Note: the PDK is modified. The flow below ran on ASAP7 with modified .lib files, in which the cells' delays, pin capacitances and power were randomly rescaled. The results are therefore not those of the original ASAP7. The other PDK files (.lef, .gds, wire RC) are unchanged.

==> src/rtl/hdmi_color_pkg.sv <==
// ----------------------------------------------------------------------------
// hdmi_color_pkg
// Shared constants and types for the BT.601 studio-range YCbCr -> full-range
// RGB converter: Q8 coefficients, input offsets, accumulator width, pipeline
// depth and the packed pixel structs.
// ----------------------------------------------------------------------------
package hdmi_color_pkg;

  localparam int CH_W    = 8;   // bits per colour channel
  localparam int ACC_W   = 20;  // signed accumulator / product width
  localparam int LATENCY = 3;   // register stages from input to output

  // Q8 unsigned coefficients, held as signed so products stay signed.
  localparam logic signed [ACC_W-1:0] C_Y  = 20'sd298;
  localparam logic signed [ACC_W-1:0] C_RV = 20'sd409;
  localparam logic signed [ACC_W-1:0] C_GV = 20'sd208;
  localparam logic signed [ACC_W-1:0] C_GU = 20'sd100;
  localparam logic signed [ACC_W-1:0] C_BU = 20'sd516;

  // Rounding term added before the >>>8 (half an LSB of the Q8 result).
  localparam logic signed [ACC_W-1:0] ROUND = 20'sd128;

  // Studio-range offsets for luma and chroma.
  localparam logic [8:0] Y_OFS  = 9'd16;
  localparam logic [8:0] UV_OFS = 9'd128;

  typedef struct packed {
    logic [CH_W-1:0] y;
    logic [CH_W-1:0] u;
    logic [CH_W-1:0] v;
  } yuv_t;

  typedef struct packed {
    logic [CH_W-1:0] r;
    logic [CH_W-1:0] g;
    logic [CH_W-1:0] b;
  } rgb_t;

  // Zero-extend an 8-bit sample and remove its offset. The result always fits
  // a signed 9-bit value (-128..+239), so no clipping is applied here.
  function automatic logic signed [8:0] offset9(input logic [CH_W-1:0] s,
                                                input logic [8:0]      ofs);
    return signed'({1'b0, s} - ofs);
  endfunction

endpackage

==> src/rtl/yuv2rgb_converter_if.sv <==
// ----------------------------------------------------------------------------
// yuv2rgb_converter_if
// Pixel stream bundle for the converter: YCbCr input side with valid/ready
// and RGB output side with valid/ready, each carrying USER_W sideband bits.
//   slave  : view of the converter (consumes YUV, produces RGB)
//   master : view of the source/sink driving the converter
// ----------------------------------------------------------------------------
interface yuv2rgb_converter_if #(
  parameter int USER_W = 3,
  parameter int BPCH   = 8
);

  // Input side
  logic [BPCH-1:0]   y_i;
  logic [BPCH-1:0]   u_i;
  logic [BPCH-1:0]   v_i;
  logic [USER_W-1:0] user_i;
  logic              valid_i;
  logic              ready_o;

  // Output side
  logic [BPCH-1:0]   r_o;
  logic [BPCH-1:0]   g_o;
  logic [BPCH-1:0]   b_o;
  logic [USER_W-1:0] user_o;
  logic              valid_o;
  logic              ready_i;

  modport slave (
    input  y_i, u_i, v_i, user_i, valid_i, ready_i,
    output ready_o, r_o, g_o, b_o, user_o, valid_o
  );

  modport master (
    output y_i, u_i, v_i, user_i, valid_i, ready_i,
    input  ready_o, r_o, g_o, b_o, user_o, valid_o
  );

endinterface

==> src/rtl/clamp_u8.sv <==
// ----------------------------------------------------------------------------
// clamp_u8
// Combinational saturation of a signed accumulator to an unsigned 8-bit value.
//   acc_i : signed ACC_W-bit input
//   val_o : 0 when acc_i < 0, 255 when acc_i > 255, else acc_i[7:0]
// ----------------------------------------------------------------------------
module clamp_u8
  import hdmi_color_pkg::*;
(
  input  logic signed [ACC_W-1:0] acc_i,
  output logic        [CH_W-1:0]  val_o
);

  always_comb begin
    val_o = acc_i[CH_W-1:0];
    if (acc_i[ACC_W-1]) begin
      val_o = '0;
    end else if (|acc_i[ACC_W-2:CH_W]) begin
      val_o = '1;
    end
  end

endmodule

==> src/rtl/yuv2rgb_converter.sv <==
// ----------------------------------------------------------------------------
// yuv2rgb_converter
// Three-stage BT.601 studio-range YCbCr 4:4:4 -> full-range RGB converter with
// valid/ready flow control and sideband bits carried in lockstep.
//   clk_i  : clock
//   rst_ni : synchronous active-low reset (clears every stage valid bit)
//   bus    : slave view of the pixel stream interface
//            (y/u/v/user/valid in, ready out; r/g/b/user/valid out, ready in)
// Stages: S1 offset subtraction, S2 five dedicated products, S3 sum, round and
// clamp. All stages advance together on en = ready_i | ~valid_o, so the whole
// pipe stalls only when the output holds a sample the sink has not taken.
// ----------------------------------------------------------------------------
module yuv2rgb_converter
  import hdmi_color_pkg::*;
#(
  parameter int USER_W = 3,
  parameter int BPCH   = 8   // only 8 is supported
) (
  input logic                clk_i,
  input logic                rst_ni,
  yuv2rgb_converter_if.slave bus
);

  logic en;

  // --------------------------------------------------------------------------
  // Valid / sideband shift chain. User bits are captured even in bubbles.
  // --------------------------------------------------------------------------
  logic [LATENCY-1:0] valid_d;
  logic [LATENCY-1:0] valid_q;
  logic [USER_W-1:0]  user_d [LATENCY];
  logic [USER_W-1:0]  user_q [LATENCY];

  assign en          = bus.ready_i | ~valid_q[LATENCY-1];
  assign bus.ready_o = en;

  genvar gi;
  generate
    for (gi = 0; gi < LATENCY; gi++) begin : g_ctl
      if (gi == 0) begin : g_head
        assign valid_d[gi] = bus.valid_i;
        assign user_d[gi]  = bus.user_i;
      end else begin : g_tail
        assign valid_d[gi] = valid_q[gi-1];
        assign user_d[gi]  = user_q[gi-1];
      end
    end
  endgenerate

  always_ff @(posedge clk_i) begin
    if (!rst_ni) begin
      valid_q <= '0;
      for (int i = 0; i < LATENCY; i++) begin
        user_q[i] <= '0;
      end
    end else if (en) begin
      valid_q <= valid_d;
      user_q  <= user_d;
    end
  end

  // --------------------------------------------------------------------------
  // S1: offset removal (no pre-clipping of out-of-range luma)
  // --------------------------------------------------------------------------
  yuv_t                    pix_in;
  logic signed [8:0]       yd_d, ud_d, vd_d;
  logic signed [8:0]       yd_q, ud_q, vd_q;

  assign pix_in = {bus.y_i, bus.u_i, bus.v_i};
  assign yd_d   = offset9(pix_in.y, Y_OFS);
  assign ud_d   = offset9(pix_in.u, UV_OFS);
  assign vd_d   = offset9(pix_in.v, UV_OFS);

  // --------------------------------------------------------------------------
  // S2: five independent products; no multiplier is shared between channels.
  // --------------------------------------------------------------------------
  logic signed [ACC_W-1:0] py_d, prv_d, pgv_d, pgu_d, pbu_d;
  logic signed [ACC_W-1:0] py_q, prv_q, pgv_q, pgu_q, pbu_q;

  assign py_d  = ACC_W'(yd_q) * C_Y;
  assign prv_d = ACC_W'(vd_q) * C_RV;
  assign pgv_d = ACC_W'(vd_q) * C_GV;
  assign pgu_d = ACC_W'(ud_q) * C_GU;
  assign pbu_d = ACC_W'(ud_q) * C_BU;

  // --------------------------------------------------------------------------
  // S3: sum, round, floor shift, saturate. Worst-case magnitudes stay well
  // inside 20 signed bits, so the sums cannot wrap.
  // --------------------------------------------------------------------------
  logic signed [ACC_W-1:0] acc_s3 [3];
  logic        [CH_W-1:0]  sat_s3 [3];
  rgb_t                    rgb_d;
  rgb_t                    rgb_q;

  assign acc_s3[0] = (py_q + prv_q + ROUND) >>> 8;
  assign acc_s3[1] = (py_q - pgv_q - pgu_q + ROUND) >>> 8;
  assign acc_s3[2] = (py_q + pbu_q + ROUND) >>> 8;

  generate
    for (gi = 0; gi < 3; gi++) begin : g_clamp
      clamp_u8 u_clamp (
        .acc_i (acc_s3[gi]),
        .val_o (sat_s3[gi])
      );
    end
  endgenerate

  assign rgb_d = {sat_s3[0], sat_s3[1], sat_s3[2]};

  // --------------------------------------------------------------------------
  // Datapath registers: all hold together when en is low.
  // --------------------------------------------------------------------------
  always_ff @(posedge clk_i) begin
    if (!rst_ni) begin
      yd_q  <= '0;
      ud_q  <= '0;
      vd_q  <= '0;
      py_q  <= '0;
      prv_q <= '0;
      pgv_q <= '0;
      pgu_q <= '0;
      pbu_q <= '0;
      rgb_q <= '0;
    end else if (en) begin
      yd_q  <= yd_d;
      ud_q  <= ud_d;
      vd_q  <= vd_d;
      py_q  <= py_d;
      prv_q <= prv_d;
      pgv_q <= pgv_d;
      pgu_q <= pgu_d;
      pbu_q <= pbu_d;
      rgb_q <= rgb_d;
    end
  end

  assign bus.r_o     = BPCH'(rgb_q.r);
  assign bus.g_o     = BPCH'(rgb_q.g);
  assign bus.b_o     = BPCH'(rgb_q.b);
  assign bus.user_o  = user_q[LATENCY-1];
  assign bus.valid_o = valid_q[LATENCY-1];

endmodule

==> src/flat_wrapper.sv <==
// flat-port wrapper written by rule: the top's interface ports become plain ports
module yuv2rgb_converter_flat import hdmi_color_pkg::*;
#(
  parameter int USER_W = 3,
  parameter int BPCH   = 8                         
)
  (clk_i, rst_ni, bus_y_i, bus_u_i, bus_v_i, bus_user_i, bus_valid_i, bus_ready_i, bus_ready_o, bus_r_o, bus_g_o, bus_b_o, bus_user_o, bus_valid_o);
  yuv2rgb_converter_if #(.USER_W(USER_W), .BPCH(BPCH)) bus_i ();
  input logic clk_i;
  input logic rst_ni;
  input wire logic [$bits(bus_i.y_i)-1:0] bus_y_i;
  input wire logic [$bits(bus_i.u_i)-1:0] bus_u_i;
  input wire logic [$bits(bus_i.v_i)-1:0] bus_v_i;
  input wire logic [$bits(bus_i.user_i)-1:0] bus_user_i;
  input wire logic [$bits(bus_i.valid_i)-1:0] bus_valid_i;
  input wire logic [$bits(bus_i.ready_i)-1:0] bus_ready_i;
  output wire logic [$bits(bus_i.ready_o)-1:0] bus_ready_o;
  output wire logic [$bits(bus_i.r_o)-1:0] bus_r_o;
  output wire logic [$bits(bus_i.g_o)-1:0] bus_g_o;
  output wire logic [$bits(bus_i.b_o)-1:0] bus_b_o;
  output wire logic [$bits(bus_i.user_o)-1:0] bus_user_o;
  output wire logic [$bits(bus_i.valid_o)-1:0] bus_valid_o;
  assign bus_i.y_i = bus_y_i;
  assign bus_i.u_i = bus_u_i;
  assign bus_i.v_i = bus_v_i;
  assign bus_i.user_i = bus_user_i;
  assign bus_i.valid_i = bus_valid_i;
  assign bus_i.ready_i = bus_ready_i;
  assign bus_ready_o = bus_i.ready_o;
  assign bus_r_o = bus_i.r_o;
  assign bus_g_o = bus_i.g_o;
  assign bus_b_o = bus_i.b_o;
  assign bus_user_o = bus_i.user_o;
  assign bus_valid_o = bus_i.valid_o;
  yuv2rgb_converter #(.USER_W(USER_W), .BPCH(BPCH)) u_core (.clk_i(clk_i), .rst_ni(rst_ni), .bus(bus_i));
endmodule
==> config.mk <==
export PLATFORM = asap7
export DESIGN_NAME = yuv2rgb_converter_flat
export DESIGN_NICKNAME = d
export VERILOG_FILES = /design/src/rtl/hdmi_color_pkg.sv /design/src/rtl/yuv2rgb_converter_if.sv /design/src/rtl/clamp_u8.sv /design/src/rtl/yuv2rgb_converter.sv /design/src/flat_wrapper.sv
export SDC_FILE = /design/constraint.sdc
export NUM_CORES = 1
export LEC_CHECK = 0
export BUFFER_PORTS_ARGS = -buffer_cell BUFx2_ASAP7_75t_R
export CAP_MARGIN = 20
export CORE_MARGIN = 0.75
export CORE_UTILIZATION = 25
export CORNER = TC
export CTS_BUF_LIST = BUFx8_ASAP7_75t_R
export CTS_CLUSTER_SIZE = 25
export DETAILED_ROUTE_END_ITERATION = 10
export GPL_ROUTABILITY_DRIVEN = 0
export GPL_TIMING_DRIVEN = 0
export HOLD_SLACK_MARGIN = 10.0
export PLACE_DENSITY = 0.42
export SKIP_CTS_REPAIR_TIMING = 1
export SLEW_MARGIN = 40
export SYNTH_ARGS = -nofsm -noshare
export SYNTH_HDL_FRONTEND = slang
export SYNTH_SLANG_ARGS = --single-unit
export TC_NLDM_LIB_FILES = /design/modified/asap7sc7p5t_AO_RVT_TT_nldm_211120.lib /design/modified/asap7sc7p5t_INVBUF_RVT_TT_nldm_220122.lib /design/modified/asap7sc7p5t_OA_RVT_TT_nldm_211120.lib /design/modified/asap7sc7p5t_SIMPLE_RVT_TT_nldm_211120.lib /design/modified/asap7sc7p5t_SEQ_RVT_TT_nldm_220123.lib
==> constraint.sdc <==
# times in ps, capacitances in fF
create_clock -name clk_i -period 2680 [get_ports clk_i]
set_clock_uncertainty 10 [all_clocks]
set_input_delay 134 -clock clk_i [delete_from_list [all_inputs] [get_ports clk_i]]
set_output_delay 134 -clock clk_i [all_outputs]
set_load 0.5 [all_outputs]
==> asap7_excerpts/config.mk <==
# From asap7/config.mk (excerpt)
# A value set with ?= is a default, which the design's own settings replace.
export DONT_USE_CELLS          = *x1p*_ASAP7* *xp*_ASAP7*
export DONT_USE_CELLS          += SDF* ICG*
export IO_PLACER_H             ?= M4
export IO_PLACER_V             ?= M5
export PLACE_DENSITY ?= 0.60
export MIN_ROUTING_LAYER       ?= M2
export MIN_CLK_ROUTING_LAYER   ?= M4
export MAX_ROUTING_LAYER       ?= M7
==> asap7_excerpts/tech.lef <==
# From asap7/lef/asap7_tech_1x_201209.lef (excerpt)
LAYER M2
  TYPE ROUTING ;
  DIRECTION HORIZONTAL ;
  WIDTH 0.018 ;
  PITCH 0.045 0.036 ;
END M2
LAYER M3
  TYPE ROUTING ;
  DIRECTION VERTICAL ;
  PITCH 0.036 ;
  WIDTH 0.018 ;
END M3
LAYER M4
  TYPE ROUTING ;
  DIRECTION HORIZONTAL ;
  PITCH 0.048 ;
  WIDTH 0.024 ;
END M4
LAYER M5
  TYPE ROUTING ;
  DIRECTION VERTICAL ;
  PITCH 0.048 ;
  WIDTH 0.024 ;
END M5
LAYER M6
  TYPE ROUTING ;
  DIRECTION HORIZONTAL ;
  PITCH 0.064 ;
  WIDTH 0.032 ;
END M6
LAYER M7
  TYPE ROUTING ;
  DIRECTION VERTICAL ;
  PITCH 0.064 ;
  WIDTH 0.032 ;
  TYPE ROUTING ;
  DIRECTION VERTICAL ;
END M7
# From asap7/lef/asap7sc7p5t_28_R_1x_220121a.lef (excerpt)
SITE asap7sc7p5t
  CLASS CORE ;
  SIZE 0.054 BY 0.270 ;
END asap7sc7p5t
==> asap7_excerpts/setRC.tcl <==
# From asap7/setRC.tcl (excerpt)
# kohm/um and fF/um, for estimates until the routed wires are extracted.
set_layer_rc -layer M2 -resistance 4.62311E-02 -capacitance 1.84542E-01
set_layer_rc -layer M3 -resistance 3.63251E-02 -capacitance 1.53955E-01
set_layer_rc -layer M4 -resistance 2.03083E-02 -capacitance 1.89434E-01
set_layer_rc -layer M5 -resistance 1.93005E-02 -capacitance 1.71593E-01
set_layer_rc -layer M6 -resistance 1.18619E-02 -capacitance 1.76146E-01
set_layer_rc -layer M7 -resistance 1.25311E-02 -capacitance 1.47030E-01
set_wire_rc -signal -resistance 3.23151E-02 -capacitance 1.73323E-01
set_wire_rc -clock -resistance 5.13971E-02 -capacitance 1.44549E-01
==> asap7_excerpts/modified/cells.lib <==
/* modified .lib (not the original values) */
/* Excerpt of the modified library that the flow read. It holds, for a selection of cell families,
   the type with the most instances after synthesis of run 1. Some cells of the worst setup path
   after layout of run 1 are included. Some of that path's arcs have their delay table, with only
   the index points near the path's slews and loads. Where several tables fit an arc's edges, the
   slowest sets its delay; tables that set no delay on this path are left out. Further tables are
   examples, with their first few index points only. All files have the units and conditions of the
   first. Everything else is left out. */
/* /design/modified/asap7sc7p5t_AO_RVT_TT_nldm_211120.lib (modified) */
library (asap7sc7p5t_AO_RVT_TT_nldm_211120) {
  delay_model : table_lookup;
  capacitive_load_unit (1,ff);
  leakage_power_unit : "1pW";
  time_unit : "1ps";
  voltage_unit : "1V";
  nom_voltage : 0.7;
  lu_table_template (delay_template_7x7_x1) {
    variable_1 : input_net_transition;
    variable_2 : total_output_net_capacitance;
  }
  cell (AO21x1_ASAP7_75t_R) {
    area : 0.08748;
    leakage_power () {
      value : 69.1598;
    }
    pin (Y) {
      direction : output;
      function : "(A1 * A2) + (B)";
      max_capacitance : 46.08;
      timing () {
        related_pin : "A1";
        timing_sense : positive_unate;
        timing_type : combinational;
        cell_rise (delay_template_7x7_x1) {
          index_1 ("5, 10");
          index_2 ("0.72, 1.44");
          values ( \
            "18.8479, 22.5473", \
            "20.1003, 23.7979" \
          );
        }
      }
    }
    pin (A1) {
      direction : input;
      capacitance : 0.745074;
      rise_capacitance : 0.745074;
      fall_capacitance : 0.733622;
    }
    pin (A2) {
      direction : input;
      capacitance : 0.763827;
      rise_capacitance : 0.763827;
      fall_capacitance : 0.763277;
    }
    pin (B) {
      direction : input;
      capacitance : 0.764788;
      rise_capacitance : 0.756443;
      fall_capacitance : 0.764788;
    }
  }
}
/* /design/modified/asap7sc7p5t_INVBUF_RVT_TT_nldm_220122.lib (modified) */
library (asap7sc7p5t_INVBUF_RVT_TT_nldm_211120) {
  lu_table_template (delay_template_7x7_x1) {
    variable_1 : input_net_transition;
    variable_2 : total_output_net_capacitance;
  }
  cell (BUFx2_ASAP7_75t_R) {
    area : 0.0729;
    leakage_power () {
      value : 137.79;
    }
    pin (Y) {
      direction : output;
      function : "A";
      max_capacitance : 92.16;
      timing () {
        related_pin : "A";
        timing_sense : positive_unate;
        timing_type : combinational;
        cell_rise (delay_template_7x7_x1) {
          index_1 ("80, 160");
          index_2 ("11.52, 23.04");
          values ( \
            "78.1612, 109.954", \
            "92.2137, 124.04" \
          );
        }
      }
    }
    pin (A) {
      direction : input;
      capacitance : 0.753333;
      rise_capacitance : 0.753333;
      fall_capacitance : 0.753264;
    }
  }
  cell (INVx1_ASAP7_75t_R) {
    area : 0.04374;
    leakage_power () {
      value : 40.927;
    }
    pin (Y) {
      direction : output;
      function : "!A";
      max_capacitance : 46.08;
      timing () {
        related_pin : "A";
        timing_sense : negative_unate;
        timing_type : combinational;
        cell_rise (delay_template_7x7_x1) {
          index_1 ("20, 40");
          index_2 ("5.76, 11.52");
          values ( \
            "62.3184, 105.68", \
            "76.7268, 120.025" \
          );
        }
      }
    }
    pin (A) {
      direction : input;
      capacitance : 0.818305;
      rise_capacitance : 0.818305;
      fall_capacitance : 0.817934;
    }
  }
}
/* /design/modified/asap7sc7p5t_OA_RVT_TT_nldm_211120.lib (modified) */
library (asap7sc7p5t_OA_RVT_TT_nldm_211120) {
  lu_table_template (delay_template_7x7_x1) {
    variable_1 : input_net_transition;
    variable_2 : total_output_net_capacitance;
  }
  power_lut_template (power_template_7x7_x1) {
    variable_1 : input_transition_time;
    variable_2 : total_output_net_capacitance;
  }
  cell (OA211x2_ASAP7_75t_R) {
    area : 0.11664;
    leakage_power () {
      value : 93.4831;
    }
    pin (Y) {
      direction : output;
      function : "(A1 * B * C) + (A2 * B * C)";
      max_capacitance : 92.16;
      timing () {
        related_pin : "B";
        timing_sense : positive_unate;
        timing_type : combinational;
        when : "(A1 * !A2 * C)";
        cell_rise (delay_template_7x7_x1) {
          index_1 ("40, 80");
          index_2 ("1.44, 2.88");
          values ( \
            "56.4403, 62.9422", \
            "67.0822, 73.9138" \
          );
        }
      }
      internal_power () {
        related_pin : "C";
        when : "(!A1 * A2 * B)";
        rise_power (power_template_7x7_x1) {
          index_1 ("5, 10, 20");
          index_2 ("1.44, 2.88, 5.76");
          values ( \
            "0.182451, 0.188444, 0.196101", \
            "0.18054, 0.186668, 0.194851", \
            "0.179179, 0.184837, 0.192528" \
          );
        }
      }
    }
    pin (A1) {
      direction : input;
      capacitance : 0.663805;
      rise_capacitance : 0.657047;
      fall_capacitance : 0.663805;
    }
    pin (A2) {
      direction : input;
      capacitance : 0.702995;
      rise_capacitance : 0.702645;
      fall_capacitance : 0.702995;
    }
    pin (B) {
      direction : input;
      capacitance : 0.535584;
      rise_capacitance : 0.535584;
      fall_capacitance : 0.527067;
    }
    pin (C) {
      direction : input;
      capacitance : 0.550057;
      rise_capacitance : 0.550057;
      fall_capacitance : 0.538364;
    }
  }
}
/* /design/modified/asap7sc7p5t_SIMPLE_RVT_TT_nldm_211120.lib (modified) */
library (asap7sc7p5t_SIMPLE_RVT_TT_nldm_211120) {
  lu_table_template (delay_template_7x7_x1) {
    variable_1 : input_net_transition;
    variable_2 : total_output_net_capacitance;
  }
  power_lut_template (power_template_7x7_x1) {
    variable_1 : input_transition_time;
    variable_2 : total_output_net_capacitance;
  }
  cell (AND2x2_ASAP7_75t_R) {
    area : 0.08748;
    leakage_power () {
      value : 94.3652;
    }
    pin (Y) {
      direction : output;
      function : "(A * B)";
      max_capacitance : 92.16;
    }
    pin (A) {
      direction : input;
      capacitance : 0.623491;
      rise_capacitance : 0.623491;
      fall_capacitance : 0.606433;
    }
    pin (B) {
      direction : input;
      capacitance : 0.678955;
      rise_capacitance : 0.678572;
      fall_capacitance : 0.678955;
    }
  }
  cell (AND4x1_ASAP7_75t_R) {
    area : 0.10206;
    pin (Y) {
      direction : output;
      function : "(A * B * C * D)";
      max_capacitance : 46.08;
      timing () {
        related_pin : "B";
        timing_sense : positive_unate;
        timing_type : combinational;
        cell_rise (delay_template_7x7_x1) {
          index_1 ("40, 80");
          index_2 ("2.88, 5.76, 11.52");
          values ( \
            "70.0308, 88.5752, 123.323", \
            "80.3405, 99.184, 134.28" \
          );
        }
      }
    }
    pin (A) {
      direction : input;
      capacitance : 0.76706;
      rise_capacitance : 0.765567;
      fall_capacitance : 0.76706;
    }
    pin (B) {
      direction : input;
      capacitance : 0.712752;
      rise_capacitance : 0.712752;
      fall_capacitance : 0.698108;
    }
    pin (C) {
      direction : input;
      capacitance : 0.708602;
      rise_capacitance : 0.708602;
      fall_capacitance : 0.691556;
    }
    pin (D) {
      direction : input;
      capacitance : 0.732435;
      rise_capacitance : 0.732435;
      fall_capacitance : 0.715695;
    }
  }
  cell (FAx1_ASAP7_75t_R) {
    area : 0.20412;
    leakage_power () {
      value : 135.801;
    }
    pin (CON) {
      direction : output;
      function : "(!A * !B) + (!A * !CI) + (!B * !CI)";
      max_capacitance : 46.08;
      timing () {
        related_pin : "CI";
        timing_sense : negative_unate;
        timing_type : combinational;
        when : "(A * !B)";
        cell_fall (delay_template_7x7_x1) {
          index_1 ("10, 20, 40, 80");
          index_2 ("0.72, 1.44");
          values ( \
            "17.8325, 22.6766", \
            "21.3404, 26.215", \
            "27.619, 33.5372", \
            "36.0771, 43.7857" \
          );
        }
      }
    }
    pin (SN) {
      direction : output;
      function : "(A * B * !CI) + (A * !B * CI) + (!A * B * CI) + (!A * !B * !CI)";
      max_capacitance : 46.08;
    }
    pin (A) {
      direction : input;
      capacitance : 2.57601;
      rise_capacitance : 2.57084;
      fall_capacitance : 2.57601;
    }
    pin (B) {
      direction : input;
      capacitance : 2.81536;
      rise_capacitance : 2.81416;
      fall_capacitance : 2.81536;
    }
    pin (CI) {
      direction : input;
      capacitance : 2.10719;
      rise_capacitance : 2.10414;
      fall_capacitance : 2.10719;
    }
  }
  cell (NAND2x1_ASAP7_75t_R) {
    area : 0.08748;
    leakage_power () {
      value : 99.4467;
    }
    pin (Y) {
      direction : output;
      function : "(!A) + (!B)";
      max_capacitance : 46.08;
      timing () {
        related_pin : "B";
        timing_sense : negative_unate;
        timing_type : combinational;
        cell_rise (delay_template_7x7_x1) {
          index_1 ("40, 80");
          index_2 ("0.72, 1.44, 2.88");
          values ( \
            "28.9747, 36.695, 48.7145", \
            "39.3689, 50.0353, 66.3182" \
          );
        }
      }
    }
    pin (A) {
      direction : input;
      capacitance : 1.12881;
      rise_capacitance : 1.12881;
      fall_capacitance : 1.08753;
    }
    pin (B) {
      direction : input;
      capacitance : 1.12898;
      rise_capacitance : 1.12728;
      fall_capacitance : 1.12898;
    }
  }
  cell (NOR2x1_ASAP7_75t_R) {
    area : 0.08748;
    leakage_power () {
      value : 86.1659;
    }
    pin (Y) {
      direction : output;
      function : "(!A * !B)";
      max_capacitance : 46.08;
      timing () {
        related_pin : "A";
        timing_sense : negative_unate;
        timing_type : combinational;
        cell_fall (delay_template_7x7_x1) {
          index_1 ("80, 160, 320");
          index_2 ("1.44, 2.88");
          values ( \
            "53.2294, 68.4151", \
            "72.1258, 92.7886", \
            "98.4117, 126.058" \
          );
        }
      }
    }
    pin (A) {
      direction : input;
      capacitance : 1.472;
      rise_capacitance : 1.4167;
      fall_capacitance : 1.472;
    }
    pin (B) {
      direction : input;
      capacitance : 1.49525;
      rise_capacitance : 1.49525;
      fall_capacitance : 1.49162;
    }
  }
  cell (OR2x2_ASAP7_75t_R) {
    area : 0.08748;
    leakage_power () {
      value : 156.193;
    }
    pin (Y) {
      direction : output;
      function : "(A) + (B)";
      max_capacitance : 92.16;
      timing () {
        related_pin : "A";
        timing_sense : positive_unate;
        timing_type : combinational;
        cell_rise (delay_template_7x7_x1) {
          index_1 ("5, 10");
          index_2 ("1.44, 2.88");
          values ( \
            "35.6981, 42.2074", \
            "39.1019, 45.6419" \
          );
        }
      }
    }
    pin (A) {
      direction : input;
      capacitance : 0.785411;
      rise_capacitance : 0.76796;
      fall_capacitance : 0.785411;
    }
    pin (B) {
      direction : input;
      capacitance : 0.807184;
      rise_capacitance : 0.807184;
      fall_capacitance : 0.805316;
    }
  }
  cell (XNOR2x2_ASAP7_75t_R) {
    area : 0.16038;
    leakage_power () {
      value : 134.826;
    }
    pin (Y) {
      direction : output;
      function : "(A * B) + (!A * !B)";
      max_capacitance : 92.16;
      timing () {
        related_pin : "B";
        timing_sense : negative_unate;
        timing_type : combinational;
        when : "!A";
        cell_rise (delay_template_7x7_x1) {
          index_1 ("20, 40");
          index_2 ("1.44, 2.88, 5.76");
          values ( \
            "67.0805, 73.8562, 86.1752", \
            "77.2214, 83.991, 96.3049" \
          );
        }
      }
      internal_power () {
        related_pin : "B";
        when : "!A";
        rise_power (power_template_7x7_x1) {
          index_1 ("5, 10, 20");
          index_2 ("1.44, 2.88");
          values ( \
            "0.455413, 0.462702", \
            "0.451731, 0.458718", \
            "0.446309, 0.453296" \
          );
        }
      }
    }
    pin (A) {
      direction : input;
      capacitance : 1.18664;
      rise_capacitance : 1.18144;
      fall_capacitance : 1.18664;
    }
    pin (B) {
      direction : input;
      capacitance : 1.14722;
      rise_capacitance : 1.14722;
      fall_capacitance : 1.01964;
    }
  }
}
/* /design/modified/asap7sc7p5t_SEQ_RVT_TT_nldm_220123.lib (modified) */
library (asap7sc7p5t_SEQ_RVT_TT_nldm_220123) {
  lu_table_template (delay_template_7x7) {
    variable_1 : input_net_transition;
    variable_2 : total_output_net_capacitance;
  }
  power_lut_template (passive_power_template_7x1) {
    variable_1 : input_transition_time;
  }
  cell (DFFHQNx1_ASAP7_75t_R) {
    area : 0.2916;
    leakage_power () {
      value : 114.868;
    }
    pin (QN) {
      direction : output;
      function : "IQN";
      max_capacitance : 46.08;
      timing () {
        related_pin : "CLK";
        timing_sense : non_unate;
        timing_type : rising_edge;
        cell_rise (delay_template_7x7) {
          index_1 ("20, 40");
          index_2 ("5.76, 11.52, 23.04");
          values ( \
            "113.871, 148.377, 215.029", \
            "121.761, 156.287, 222.916" \
          );
        }
      }
    }
    pin (CLK) {
      direction : input;
      capacitance : 0.574431;
      rise_capacitance : 0.574105;
      fall_capacitance : 0.574431;
      internal_power () {
        when : "(!D * !QN)";
        fall_power (passive_power_template_7x1) {
          index_1 ("5, 10, 20");
          values ( \
            "0.84354, 0.838495, 0.829824" \
          );
        }
      }
    }
    pin (D) {
      direction : input;
      capacitance : 0.676175;
      rise_capacitance : 0.676175;
      fall_capacitance : 0.672404;
    }
    ff (IQN,IQNN) {
      clocked_on : "CLK";
      next_state : "!D";
    }
  }
}
# results with the modified .lib
# ---- Cells and area after synthesis of run 1, for the excerpt's cell types
# cell_type n area_um2
set synth_cell_usage {}
lappend synth_cell_usage {INVx1 146 6.386}
lappend synth_cell_usage {XNOR2x2 144 23.095}
lappend synth_cell_usage {DFFHQNx1 129 37.616}
lappend synth_cell_usage {OA211x2 104 12.131}
lappend synth_cell_usage {AO21x1 96 8.398}
lappend synth_cell_usage {NAND2x1 85 7.436}
lappend synth_cell_usage {AND2x2 83 7.261}
lappend synth_cell_usage {BUFx2 81 5.905}
lappend synth_cell_usage {NOR2x1 60 5.249}
lappend synth_cell_usage {OR2x2 59 5.161}
lappend synth_cell_usage {FAx1 51 10.410}
lappend synth_cell_usage {AND4x1 5 0.510}
lappend synth_cell_usage {{types not in the excerpt (31)} 406 49.791}
lappend synth_cell_usage {total 1449 179.349}

# ---- Cell delays on the worst setup path of the routed design of run 1
# With extracted wires. A load is pins plus wire; the timer also models wire resistance, so a delay can differ from the table's value at that load.
dict set report layout_path_start {
  kind {reg2reg}
  launch_clk_at_ps 109.3
}
# cell_type arc edge_in_out wire_delay_in_ps input_transition_ps fanout load_fF cell_delay_ps out_arrival_ps
set layout_path_arcs {}
lappend layout_path_arcs {DFFHQNx1 CLK->QN rise->rise 0.0 28.8 3 6.10 118.8 228.1}
lappend layout_path_arcs {BUFx2 A->Y rise->rise 0.3 95.6 10 12.31 82.0 310.4}
lappend layout_path_arcs {BUFx2 A->Y rise->rise 2.6 85.6 10 13.24 83.1 396.0}
lappend layout_path_arcs {XNOR2x2 B->Y rise->fall 1.8 90.4 1 1.12 98.4 496.3}
lappend layout_path_arcs {XNOR2x2 B->Y fall->rise 0.1 24.4 1 2.13 72.5 568.9}
lappend layout_path_arcs {FAx1 CI->CON rise->fall 0.1 34.6 1 0.91 27.4 596.4}
lappend layout_path_arcs {INVx1 A->Y fall->rise 0.1 39.0 4 7.15 86.0 682.4}
lappend layout_path_arcs {XNOR2x2 A->Y rise->fall 0.4 134.6 1 2.22 118.6 801.5}
lappend layout_path_arcs {FAx1 CI->SN fall->fall 0.2 34.6 3 5.18 143.9 945.6}
lappend layout_path_arcs {FAx1 B->CON fall->rise 0.8 174.8 3 3.90 107.2 1053.6}
lappend layout_path_arcs {NOR2x1 A->Y rise->fall 0.3 133.0 1 1.73 69.5 1123.4}
lappend layout_path_arcs {OAI21x1 B->Y fall->rise 0.1 73.1 1 0.91 29.2 1152.7}
lappend layout_path_arcs {AND4x1 B->Y rise->rise 0.1 52.8 2 3.05 74.3 1227.1}
lappend layout_path_arcs {XNOR2x2 A->Y rise->fall 0.3 53.5 1 3.58 102.7 1330.2}
lappend layout_path_arcs {NAND2x1 B->Y fall->rise 1.8 41.9 1 0.76 29.9 1361.9}
lappend layout_path_arcs {OA211x2 B->Y rise->rise 0.1 49.1 1 0.75 55.7 1417.6}
dict set report layout_path_end {
  arrival_ps 1417.7
  required_time_ps 2756.5
  slack_ps 1338.8
}

# results with the modified .lib
==> results.sh, run 1 <==
export IMPL_status="finished clean"
export IMPL_clock_sinks=129
export IMPL_grt_pass1_wl_mm=6.84
export IMPL_synthesis_nets=1531
export IMPL_period_share=0.500
export IMPL_cts_buffer_depth=2
export IMPL_p_sw_frac=0.380
export IMPL_fmax_mhz=746
export IMPL_cts_root_buf="BUFx8"
export IMPL_relSlewSlack=0.424
export IMPL_vdd_drop_max_v=0.000698
export IMPL_drive_gt1_frac=0.520
export IMPL_wl_m4_microns=188
export IMPL_rsz0062_at_grt="no"
export IMPL_wl_m2_mm=2.12
export IMPL_postRouteAntennaNets=0
export IMPL_place_area_sq_um=191
export IMPL_m3_length_mm=2.30
export IMPL_cp_cell_sequence="BUFx2 > BUFx2 > XNOR2x2 > XNOR2x2 > FAx1 > INVx1 > XNOR2x2 > FAx1 > FAx1 > NOR2x1 > OAI21x1 > AND4x1 > XNOR2x2 > NAND2x1 > OA211x2"
export IMPL_p_total_mw=0.428
export IMPL_seqPwrFrac=0.264
export IMPL_drtPass1Iterations=4
export IMPL_worstSetupPathType="reg2reg"
export IMPL_fin_nets=1616
export IMPL_die_x_microns=28.3
export IMPL_p_comb_frac=0.584
export IMPL_tritoncts="done"
export IMPL_timing_critical_path_required_ps=2756
export IMPL_finalInstanceArea_sq_um=196
export IMPL_htreeDepth=4
export IMPL_syn_to_final_growth_pct=9.16
export IMPL_synth_top_area_frac=0.210
export IMPL_ys_ff_latch=129
export IMPL_io_pins=60
export IMPL_syn_avg_cell_area_sq_um=0.124
export IMPL_die_h_microns=28.3
export IMPL_yosys_warnings=1
export IMPL_grt_max_degree=17
export IMPL_gr_total_overflow=0
export IMPL_slew_violations=0
export IMPL_antenna_cells=0
export IMPL_place_inst=1758
export IMPL_setup_worst_path_end_class="register"
export IMPL_tightest_slew_ps=184
export IMPL_cts_inserted_buffers=17
export IMPL_hold_class="in2reg"
export IMPL_drt_iter0_markers=220
export IMPL_num_rows=98
export IMPL_setup_viol=0
export IMPL_async_reset_ff_frac=0
export IMPL_startpoint_type="register"
export IMPL_dieArea_sq_um=800
export IMPL_vias_per_cell=7.06
export IMPL_powerDensity_mw_per_mm2=2190
export IMPL_insertion_delay_ps=110
export IMPL_power_internal_mw=0.265
export IMPL_worstPathArrival_ps=1418
export IMPL_yosysMostFrequentCell="INVx1"
export IMPL_fin_crit_ps=1341
export IMPL_synth_area_leaders="DFFHQNx1 21%, XNOR2x2 13%, OA211x2 6.8%, XOR2x2 6.0%, FAx1 5.8%"
export IMPL_core_area_sq_um=707
export IMPL_timing_setup_tns_ps=0
export IMPL_whs_ps=57.3
export IMPL_switching_power_mw=0.163
export IMPL_max_cap_violations=0
export IMPL_hold_viol=0
export IMPL_critPathMaxStageDelay_ps=144
export IMPL_drt_wirelength_per_cell_microns=2.62
export IMPL_cp_max_fo=10
export IMPL_ys_flop_type="DFFHQNx1"
export IMPL_power_frac_clock=0.152
export IMPL_placement_io_buffers=59
export IMPL_clk_pin_slew_worst_paths_ps=29
export IMPL_syn_inst=1449
export IMPL_initial_core_util=0.254
export IMPL_stdcell_count=1793
export IMPL_p_leak_nw=114
export IMPL_grt_use_total=0.0713
export IMPL_cpMostUsedCell="XNOR2x2"
export IMPL_cp_slowest_cell="FAx1"
export IMPL_yosysSeqAreaShare=0.210
export IMPL_grt_pass1_vias=11500
export IMPL_place_hpwl_mm=3.80
export IMPL_routed_wl_mm=4.69
export IMPL_yosys_area_top_type="DFFHQNx1"
export IMPL_vias=12700
export IMPL_drc_errors=0
export IMPL_synth_cell_types=43
export IMPL_synth_common_cells="146 x INVx1, 144 x XNOR2x2, 129 x DFFHQNx1, 104 x OA211x2, 97 x OA21x2"
export IMPL_synth_area_sq_um=179
area by class of cell:
cell class | count | area [sq um]
flip-flops and latches | 129 | 37.6
well taps | 246 | 7.17
clock buffers | 18 | 3.15
plain buffers | 85 | 6.39
fillers | 3305 | 511
repair buffers | 66 | 4.86
multi-input cells | 1087 | 129
inverters | 148 | 6.53
clock inverters | 14 | 1.22
flip-flops by register name, indices dropped and copies added, names as in the netlist:
register and count:
u_core.prv_q 17, u_core.py_q 17, u_core.pbu_q 16, u_core.pgu_q 9, u_core.pgv_q 9, u_core.yd_q 9
u_core.bus.b_o 8, u_core.bus.g_o 8, u_core.bus.r_o 8, u_core.ud_q 8, u_core.vd_q 8, u_core.user_d 6
u_core.bus.user_o 3, u_core.valid_q 3
critical path, delay by kind of cell (launching register included):
family / cells / cell delay (ps)
xor gates and xnor gates: 4 / 392
adders and majority gates: 3 / 278
buffers and inverters: 3 / 251
and+or+nand+nor: 3 / 174
DFF: 1 / 119
AOI/OAI and AO/OA: 2 / 85
power groups by stage:
stage / logic (mW) / registers [mW] / clock network, mW
finish: 0.250 / 0.113 / 0.0649
global route: 0.261 / 0.114 / 0.0680
CTS: 0.252 / 0.113 / 0.0659
detailed placement: 0.251 / 0.117 / 0
global placement: 0.250 / 0.117 / 0
floorplan: 0.225 / 0.115 / 0
cell usage in the layout (no fill, tap or decap), types with 60 or more instances in the layout:
| cell type | instances |
|---|---|
| BUFx2 | 146 |
| DFFHQNx1 | 129 |
| INVx1 | 144 |
| OA211x2 | 104 |
| AO21x1 | 96 |
| NOR2x1 | 60 |
| NAND2x1 | 85 |
| XOR2x2 | 67 |
| AND2x2 | 83 |
| XNOR2x2 | 144 |
| OA21x2 | 97 |
routing by layer:
metal | up-vias | track usage | part of all wire
M1 | 4947 | - | -
M2 | 7237 | 0.173 | 0.45
M3 | 393 | 0.144 | 0.49
M4 | 75 | 0.0134 | 0.040
M5 | 0 | 0.0158 | 0.018
M6 | 0 | 0 | 0
M7 | - | 0 | 0
cells by family (layout without fill, tap and decap cells):
logic type	after synthesis	in the layout	share of synthesized area
compound gates	387	387	0.242
xor+xnor	213	213	0.191
fa+ha+maj	90	90	0.0866
buf+inv	233	331	0.0719
flops	129	129	0.210
simple gates	397	397	0.199
stage by stage:
step,worst slack [ps],utilization
finish,1339,0.277
global route,1299,0.277
CTS,1330,0.276
detailed placement,1339,0.270
global placement,1340,0.270
floorplan,1454,-
path summary, 6_finish.rpt:
| check | cells after the start | from | slack, ps | to |
|---|---|---|---|---|
| worst max-delay path | 15 | u_core.vd_q[7]$_SDFFE_PN0P_ | 1339 | u_core.prv_q[11]$_SDFFE_PN0P_ |
| worst min-delay path | 2 | bus_u_i[6] | 57 | u_core.ud_q[6]$_SDFFE_PN0P_ |
| worst max register to register | 15 | u_core.vd_q[7]$_SDFFE_PN0P_ | 1339 | u_core.prv_q[11]$_SDFFE_PN0P_ |
| worst min register to register | 2 | u_core.pgu_q[5]$_SDFFE_PN0P_ | 104 | u_core.pgu_q[5]$_SDFFE_PN0P_ |
(Power assumes the default switching activity.)
==> inputs of run 2 (changes only) <==
- PLACE_DENSITY: 0.42 -> 0.43
- clock period: 2680 -> 1075 ps (I/O delays scaled with it)
# results with the modified .lib
==> results.sh, run 2 (synthesis results as in run 1) <==
export IMPL_drc_errors=0
export IMPL_crit_buf_inv=4
export IMPL_worstPathArrival_ps=1224
export IMPL_hold_class="in2reg"
export IMPL_drt_wirelength_per_cell_microns=2.55
export IMPL_clock_sinks=129
export IMPL_vdd_drop_max_v=0.00157
export IMPL_nFillCells=3342
export IMPL_top_regs="u_core.prv_q x17, u_core.py_q x17, u_core.pbu_q x16"
export IMPL_fin_crit_ps=1148
export IMPL_rsz0062_at_grt="yes"
export IMPL_whs_ps=25.4
export IMPL_gr_total_overflow=0
export IMPL_antenna_cells=0
export IMPL_grt_pass1_wl_mm=6.84
export IMPL_period_share=1.07
export IMPL_reg2regPathDepth=17
export IMPL_fin_nets=1663
export IMPL_detailedPlace_worstSlack_ps=-138
export IMPL_cts_inserted_buffers=17
export IMPL_grt_pass1_vias=11500
export IMPL_insertion_delay_ps=111
export IMPL_critPathMaxStageDelay_ps=111
export IMPL_multiInputGateArea_sq_um=129
export IMPL_cpMostUsedCell="XNOR2x2"
export IMPL_place_inst=1757
export IMPL_cp_max_fo=6
export IMPL_grt_max_degree=17
export IMPL_relSlewSlack=0.462
export IMPL_io_pins=60
export IMPL_hold_viol=0
export IMPL_p_leak_nw=122
export IMPL_place_hpwl_mm=3.77
export IMPL_dieArea_sq_um=800
export IMPL_setup_worst_path_end_class="register"
export IMPL_hold_path_endpoint="u_core.yd_q[5]$_SDFFE_PN0P_"
export IMPL_core_area_sq_um=707
export IMPL_max_cap_violations=0
export IMPL_status="finished, violations left"
export IMPL_cts_buffer_depth=2
export IMPL_reg2reg_to="u_core.prv_q[11]$_SDFFE_PN0P_"
export IMPL_most_common_layout_cells="156 x BUFx2, 144 x XNOR2x2, 138 x INVx1"
export IMPL_vias=12800
export IMPL_drive_gt1_frac=0.542
export IMPL_syn_to_final_growth_pct=12.0
export IMPL_die_h_microns=28.3
export IMPL_regToRegSetupSlack_ps=-73
export IMPL_drt_iter0_markers=175
export IMPL_startpoint_type="register"
export IMPL_powerDensity_mw_per_mm2=5370
export IMPL_worstSetupPathType="reg2reg"
export IMPL_routed_wl_mm=4.69
export IMPL_slew_violations=0
export IMPL_num_rows=98
export IMPL_timing_setup_tns_ps=-166
export IMPL_grt_use_total=0.0712
export IMPL_placement_io_buffers=59
export IMPL_htreeDepth=4
export IMPL_drtPass1Iterations=3
export IMPL_die_x_microns=28.3
export IMPL_tritoncts="done"
export IMPL_violations="setup timing"
export IMPL_timing_critical_path_required_ps=1151
export IMPL_clk_pin_slew_worst_paths_ps=28
export IMPL_setup_slack_ps=-73.1
export IMPL_register_area_sq_um=37.7
export IMPL_min_delay_start="bus_y_i[5]"
export IMPL_cp_cell_sequence="BUFx6f > BUFx12f > XNOR2x2 > XNOR2x2 > FAx1 > INVx1 > XNOR2x2 > XOR2x2 > FAx1 > INVx2 > FAx1 > NOR2x1 > OAI21x1 > AND4x1 > XNOR2x2 > NAND2x1 > OA211x2"
export IMPL_cts_root_buf="BUFx8"
export IMPL_stdcell_count=1840
export IMPL_vias_per_cell=6.96
export IMPL_cp_slowest_cell="DFFHQNx2"
export IMPL_setup_viol=3
export IMPL_regToRegStartpoint="u_core.vd_q[4]$_SDFFE_PN0P_"
export IMPL_path_delay_family="XOR/XNOR gates"
export IMPL_initial_core_util=0.254
export IMPL_fmax_mhz=871
export IMPL_postRouteAntennaNets=0
export IMPL_final_common_cell="BUFx2"
export IMPL_hold_depth=5
export IMPL_tightest_slew_ps=172
[run 2: cell types whose count changed in the layout (fill, tap and decap cells not counted), sizes merged]
cell,before,now
BUF,169,217
INV,162,161
[run 2: through the flow]
step,area (sq um),power [mW],util
after global routing,201,1.12,0.284
after detailed placement,192,0.917,0.271
after floorplan,180,0.849,-
after global placement,191,0.915,0.271
after CTS,196,1.07,0.277
final,201,1.08,0.284
[run 2: power breakdown]
group / switching (mW) / internal [mW] / total (mW)
logic: 0.304 / 0.331 / 0.635
clock network: 0.0756 / 0.0849 / 0.161
registers: 0.0237 / 0.259 / 0.282
total: 0.403 / 0.674 / 1.08
[run 2: worst max-delay path by stage]
stage	start	to	slack, ps	depth (start not counted)
6_report	u_core.vd_q[4]$_SDFFE_PN0P_	u_core.prv_q[11]$_SDFFE_PN0P_	-73	17
5_1_grt	u_core.vd_q[4]$_SDFFE_PN0P_	u_core.prv_q[11]$_SDFFE_PN0P_	-113	17
4_1_cts	u_core.vd_q[4]$_SDFFE_PN0P_	u_core.prv_q[11]$_SDFFE_PN0P_	-146	17
3_5_place_dp	u_core.vd_q[4]$_SDFFE_PN0P_	u_core.prv_q[11]$_SDFFE_PN0P_	-138	17
3_3_place_gp	u_core.vd_q[7]$_SDFFE_PN0P_	u_core.prv_q[11]$_SDFFE_PN0P_	-139	17
2_1_floorplan	u_core.vd_q[4]$_SDFFE_PN0P_	u_core.prv_q[11]$_SDFFE_PN0P_	-70	17
[run 2: worst min-delay path, stage by stage]
cell and delay (ps):
BUFx2 25, NAND2x1 27, AOI21x1 13, AO21x1 21, AND2x2 27
[run 2: cell type report]
cell class / count / area share
clock inverter: 13 / 0.00508
tap: 246 / 0.0357
sequential: 129 / 0.188
timing repair buffer: 113 / 0.0432
inverter: 148 / 0.0333
clock buffer: 19 / 0.0166
multi-input combinational: 1087 / 0.642
buffer: 85 / 0.0363
[run 2: routing by layer]
metal  vias to the layer above  track usage  routed length [microns]
M7                           -            0                        0
M6                           0            0                        0
M5                           0       0.0148                       84
M4                          52       0.0154                      188
M3                         374        0.144                     2290
M2                        7330        0.171                     2120
M1                        5043            -                        -
==> inputs of run 3 (changes only) <==
- PLACE_DENSITY: 0.43 -> 0.5
- TNS_END_PERCENT: not set -> 100
# results with the modified .lib
==> results.sh, run 3 (synthesis results as in run 1) <==
export IMPL_switching_power_mw=0.398
export IMPL_placement_io_buffers=59
export IMPL_io_pins=60
export IMPL_p_total_mw=1.07
export IMPL_hold_path_endpoint="u_core.yd_q[4]$_SDFFE_PN0P_"
export IMPL_vdd_drop_max_v=0.00167
export IMPL_worstPathArrival_ps=1190
export IMPL_num_rows=98
export IMPL_regToRegSetupSlack_ps=-38
export IMPL_drc_errors=0
export IMPL_hold_depth=3
export IMPL_relSlewSlack=0.439
export IMPL_setup_viol=2
export IMPL_clock_sinks=129
export IMPL_most_common_layout_cells="151 x BUFx2, 144 x XNOR2x2, 140 x INVx1"
export IMPL_place_area_sq_um=192
export IMPL_grt_pass1_vias=11600
export IMPL_place_hpwl_mm=3.61
export IMPL_critPathMaxStageDelay_ps=105
export IMPL_vias_per_cell=7.02
export IMPL_routed_wl_mm=4.44
export IMPL_dieArea_sq_um=800
export IMPL_fin_crit_ps=1113
export IMPL_power_frac_clock=0.143
export IMPL_startpoint_type="register"
export IMPL_drtPass1Iterations=4
export IMPL_postRouteAntennaNets=0
export IMPL_gr_total_overflow=0
export IMPL_setup_worst_path_end_class="register"
export IMPL_min_delay_start="bus_y_i[4]"
export IMPL_vias=13000
export IMPL_tightest_slew_ps=180
export IMPL_drt_iter0_markers=199
export IMPL_hold_class="in2reg"
export IMPL_worstSetupPathType="reg2reg"
export IMPL_max_cap_violations=0
export IMPL_die_x_microns=28.3
export IMPL_rsz0062_at_grt="yes"
export IMPL_tritoncts="done"
export IMPL_insertion_delay_ps=107
export IMPL_timing_setup_tns_ps=-73.3
export IMPL_hold_viol=0
export IMPL_core_area_sq_um=707
export IMPL_drt_wirelength_per_cell_microns=2.40
export IMPL_fin_nets=1670
export IMPL_syn_to_final_growth_pct=12.1
export IMPL_timing_critical_path_required_ps=1152
export IMPL_cp_max_fo=7
export IMPL_p_comb_frac=0.594
export IMPL_die_h_microns=28.3
export IMPL_initial_core_util=0.254
export IMPL_reg2reg_to="u_core.prv_q[11]$_SDFFE_PN0P_"
export IMPL_cts_root_buf="BUFx8"
export IMPL_grt_max_degree=17
export IMPL_htreeDepth=4
export IMPL_reg2regPathDepth=16
export IMPL_setup_slack_ps=-37.7
export IMPL_antenna_cells=0
export IMPL_top_regs="u_core.prv_q x17, u_core.py_q x17, u_core.pbu_q x16"
export IMPL_whs_ps=16.3
export IMPL_p_sw_frac=0.370
export IMPL_finalInstanceArea_sq_um=201
export IMPL_powerDensity_mw_per_mm2=5340
export IMPL_grt_pass1_wl_mm=6.58
export IMPL_grt_use_total=0.0671
export IMPL_status="finished, violations left"
export IMPL_fmax_mhz=899
export IMPL_violations="setup timing"
export IMPL_cts_inserted_buffers=17
export IMPL_cp_slowest_cell="DFFHQNx2"
export IMPL_slew_violations=0
export IMPL_cts_buffer_depth=2
export IMPL_cp_cell_sequence="BUFx6f > XNOR2x2 > XNOR2x2 > FAx1 > INVx1 > XNOR2x2 > XOR2x2 > FAx1 > INVx1 > FAx1 > NOR2x1 > OAI21x1 > AND4x1 > XNOR2x2 > NAND2x1 > OA211x2"
export IMPL_period_share=1.04
export IMPL_power_internal_mw=0.675
export IMPL_cpMostUsedCell="XNOR2x2"
export IMPL_clk_pin_slew_worst_paths_ps=25
export IMPL_final_common_cell="BUFx2"
export IMPL_seqPwrFrac=0.263
export IMPL_drive_gt1_frac=0.543
export IMPL_p_leak_nw=123
export IMPL_regToRegStartpoint="u_core.vd_q[4]$_SDFFE_PN0P_"
==> run 3: cell types whose count changed in the layout (fill, tap and decap cells not counted), sizes merged <==
cell  previous run  this run
BUF            217       224
INV            161       160
==> run 3: per-stage QoR <==
| step | utilization | setup slack, ps | instances |
|---|---|---|---|
| 2_1_floorplan | - | -70.4 | 1449 |
| 3_3_place_gp | 0.271 | -136 | 1754 |
| 3_5_place_dp | 0.271 | -136 | 1757 |
| 4_1_cts | 0.277 | -142 | 1788 |
| 5_1_grt | 0.284 | -79.4 | 1846 |
| 6_report | 0.284 | -37.7 | 1846 |
==> run 3: per-layer routing <==
| layer | track usage | share of wire | wire, microns |
|---|---|---|---|
| M7 | 0 | 0 | 0 |
| M6 | 0 | 0 | 0 |
| M5 | 0.0139 | 0.017 | 75 |
| M4 | 0.0168 | 0.056 | 250 |
| M3 | 0.133 | 0.48 | 2150 |
| M2 | 0.162 | 0.44 | 1960 |
==> run 3: worst max path at each step <==
stage                                            from                             to  cells after the start  slack, ps
after floorplan           u_core.vd_q[4]$_SDFFE_PN0P_  u_core.prv_q[11]$_SDFFE_PN0P_                     17        -70
after global placement    u_core.vd_q[7]$_SDFFE_PN0P_  u_core.prv_q[11]$_SDFFE_PN0P_                     17       -136
after detailed placement  u_core.vd_q[7]$_SDFFE_PN0P_  u_core.prv_q[11]$_SDFFE_PN0P_                     17       -136
after CTS                 u_core.vd_q[7]$_SDFFE_PN0P_  u_core.prv_q[11]$_SDFFE_PN0P_                     17       -142
after global routing      u_core.vd_q[4]$_SDFFE_PN0P_  u_core.prv_q[11]$_SDFFE_PN0P_                     16        -79
final                     u_core.vd_q[4]$_SDFFE_PN0P_  u_core.prv_q[11]$_SDFFE_PN0P_                     16        -38
==> run 3: power by group through the flow <==
stage,registers (mW),logic [mW],clock network (mW)
final,0.282,0.638,0.153
after global routing,0.283,0.665,0.161
after CTS,0.282,0.625,0.155
after detailed placement,0.291,0.624,0
after global placement,0.291,0.620,0
after floorplan,0.287,0.561,0
==> run 3: area by class of cell <==
class	count	area, sq um
buffer	83	6.78
clock buffer	19	3.32
tap	246	7.17
sequential	129	37.7
fill	3312	506
multi-input combinational	1087	129
inverter	148	6.69
clock inverter	12	0.802
timing repair buffer	122	9.52
==> run 3: critical path: cells and delay by family (launching register included) <==
family                   cells  cell delay [ps]
AND/OR/NAND/NOR              3              150
flip-flops                   1              105
AO/OA/AOI/OAI                2               82
adder cells (fa/ha/maj)      3              175
XOR/XNOR                     5              423
buffers and inverters        3              143
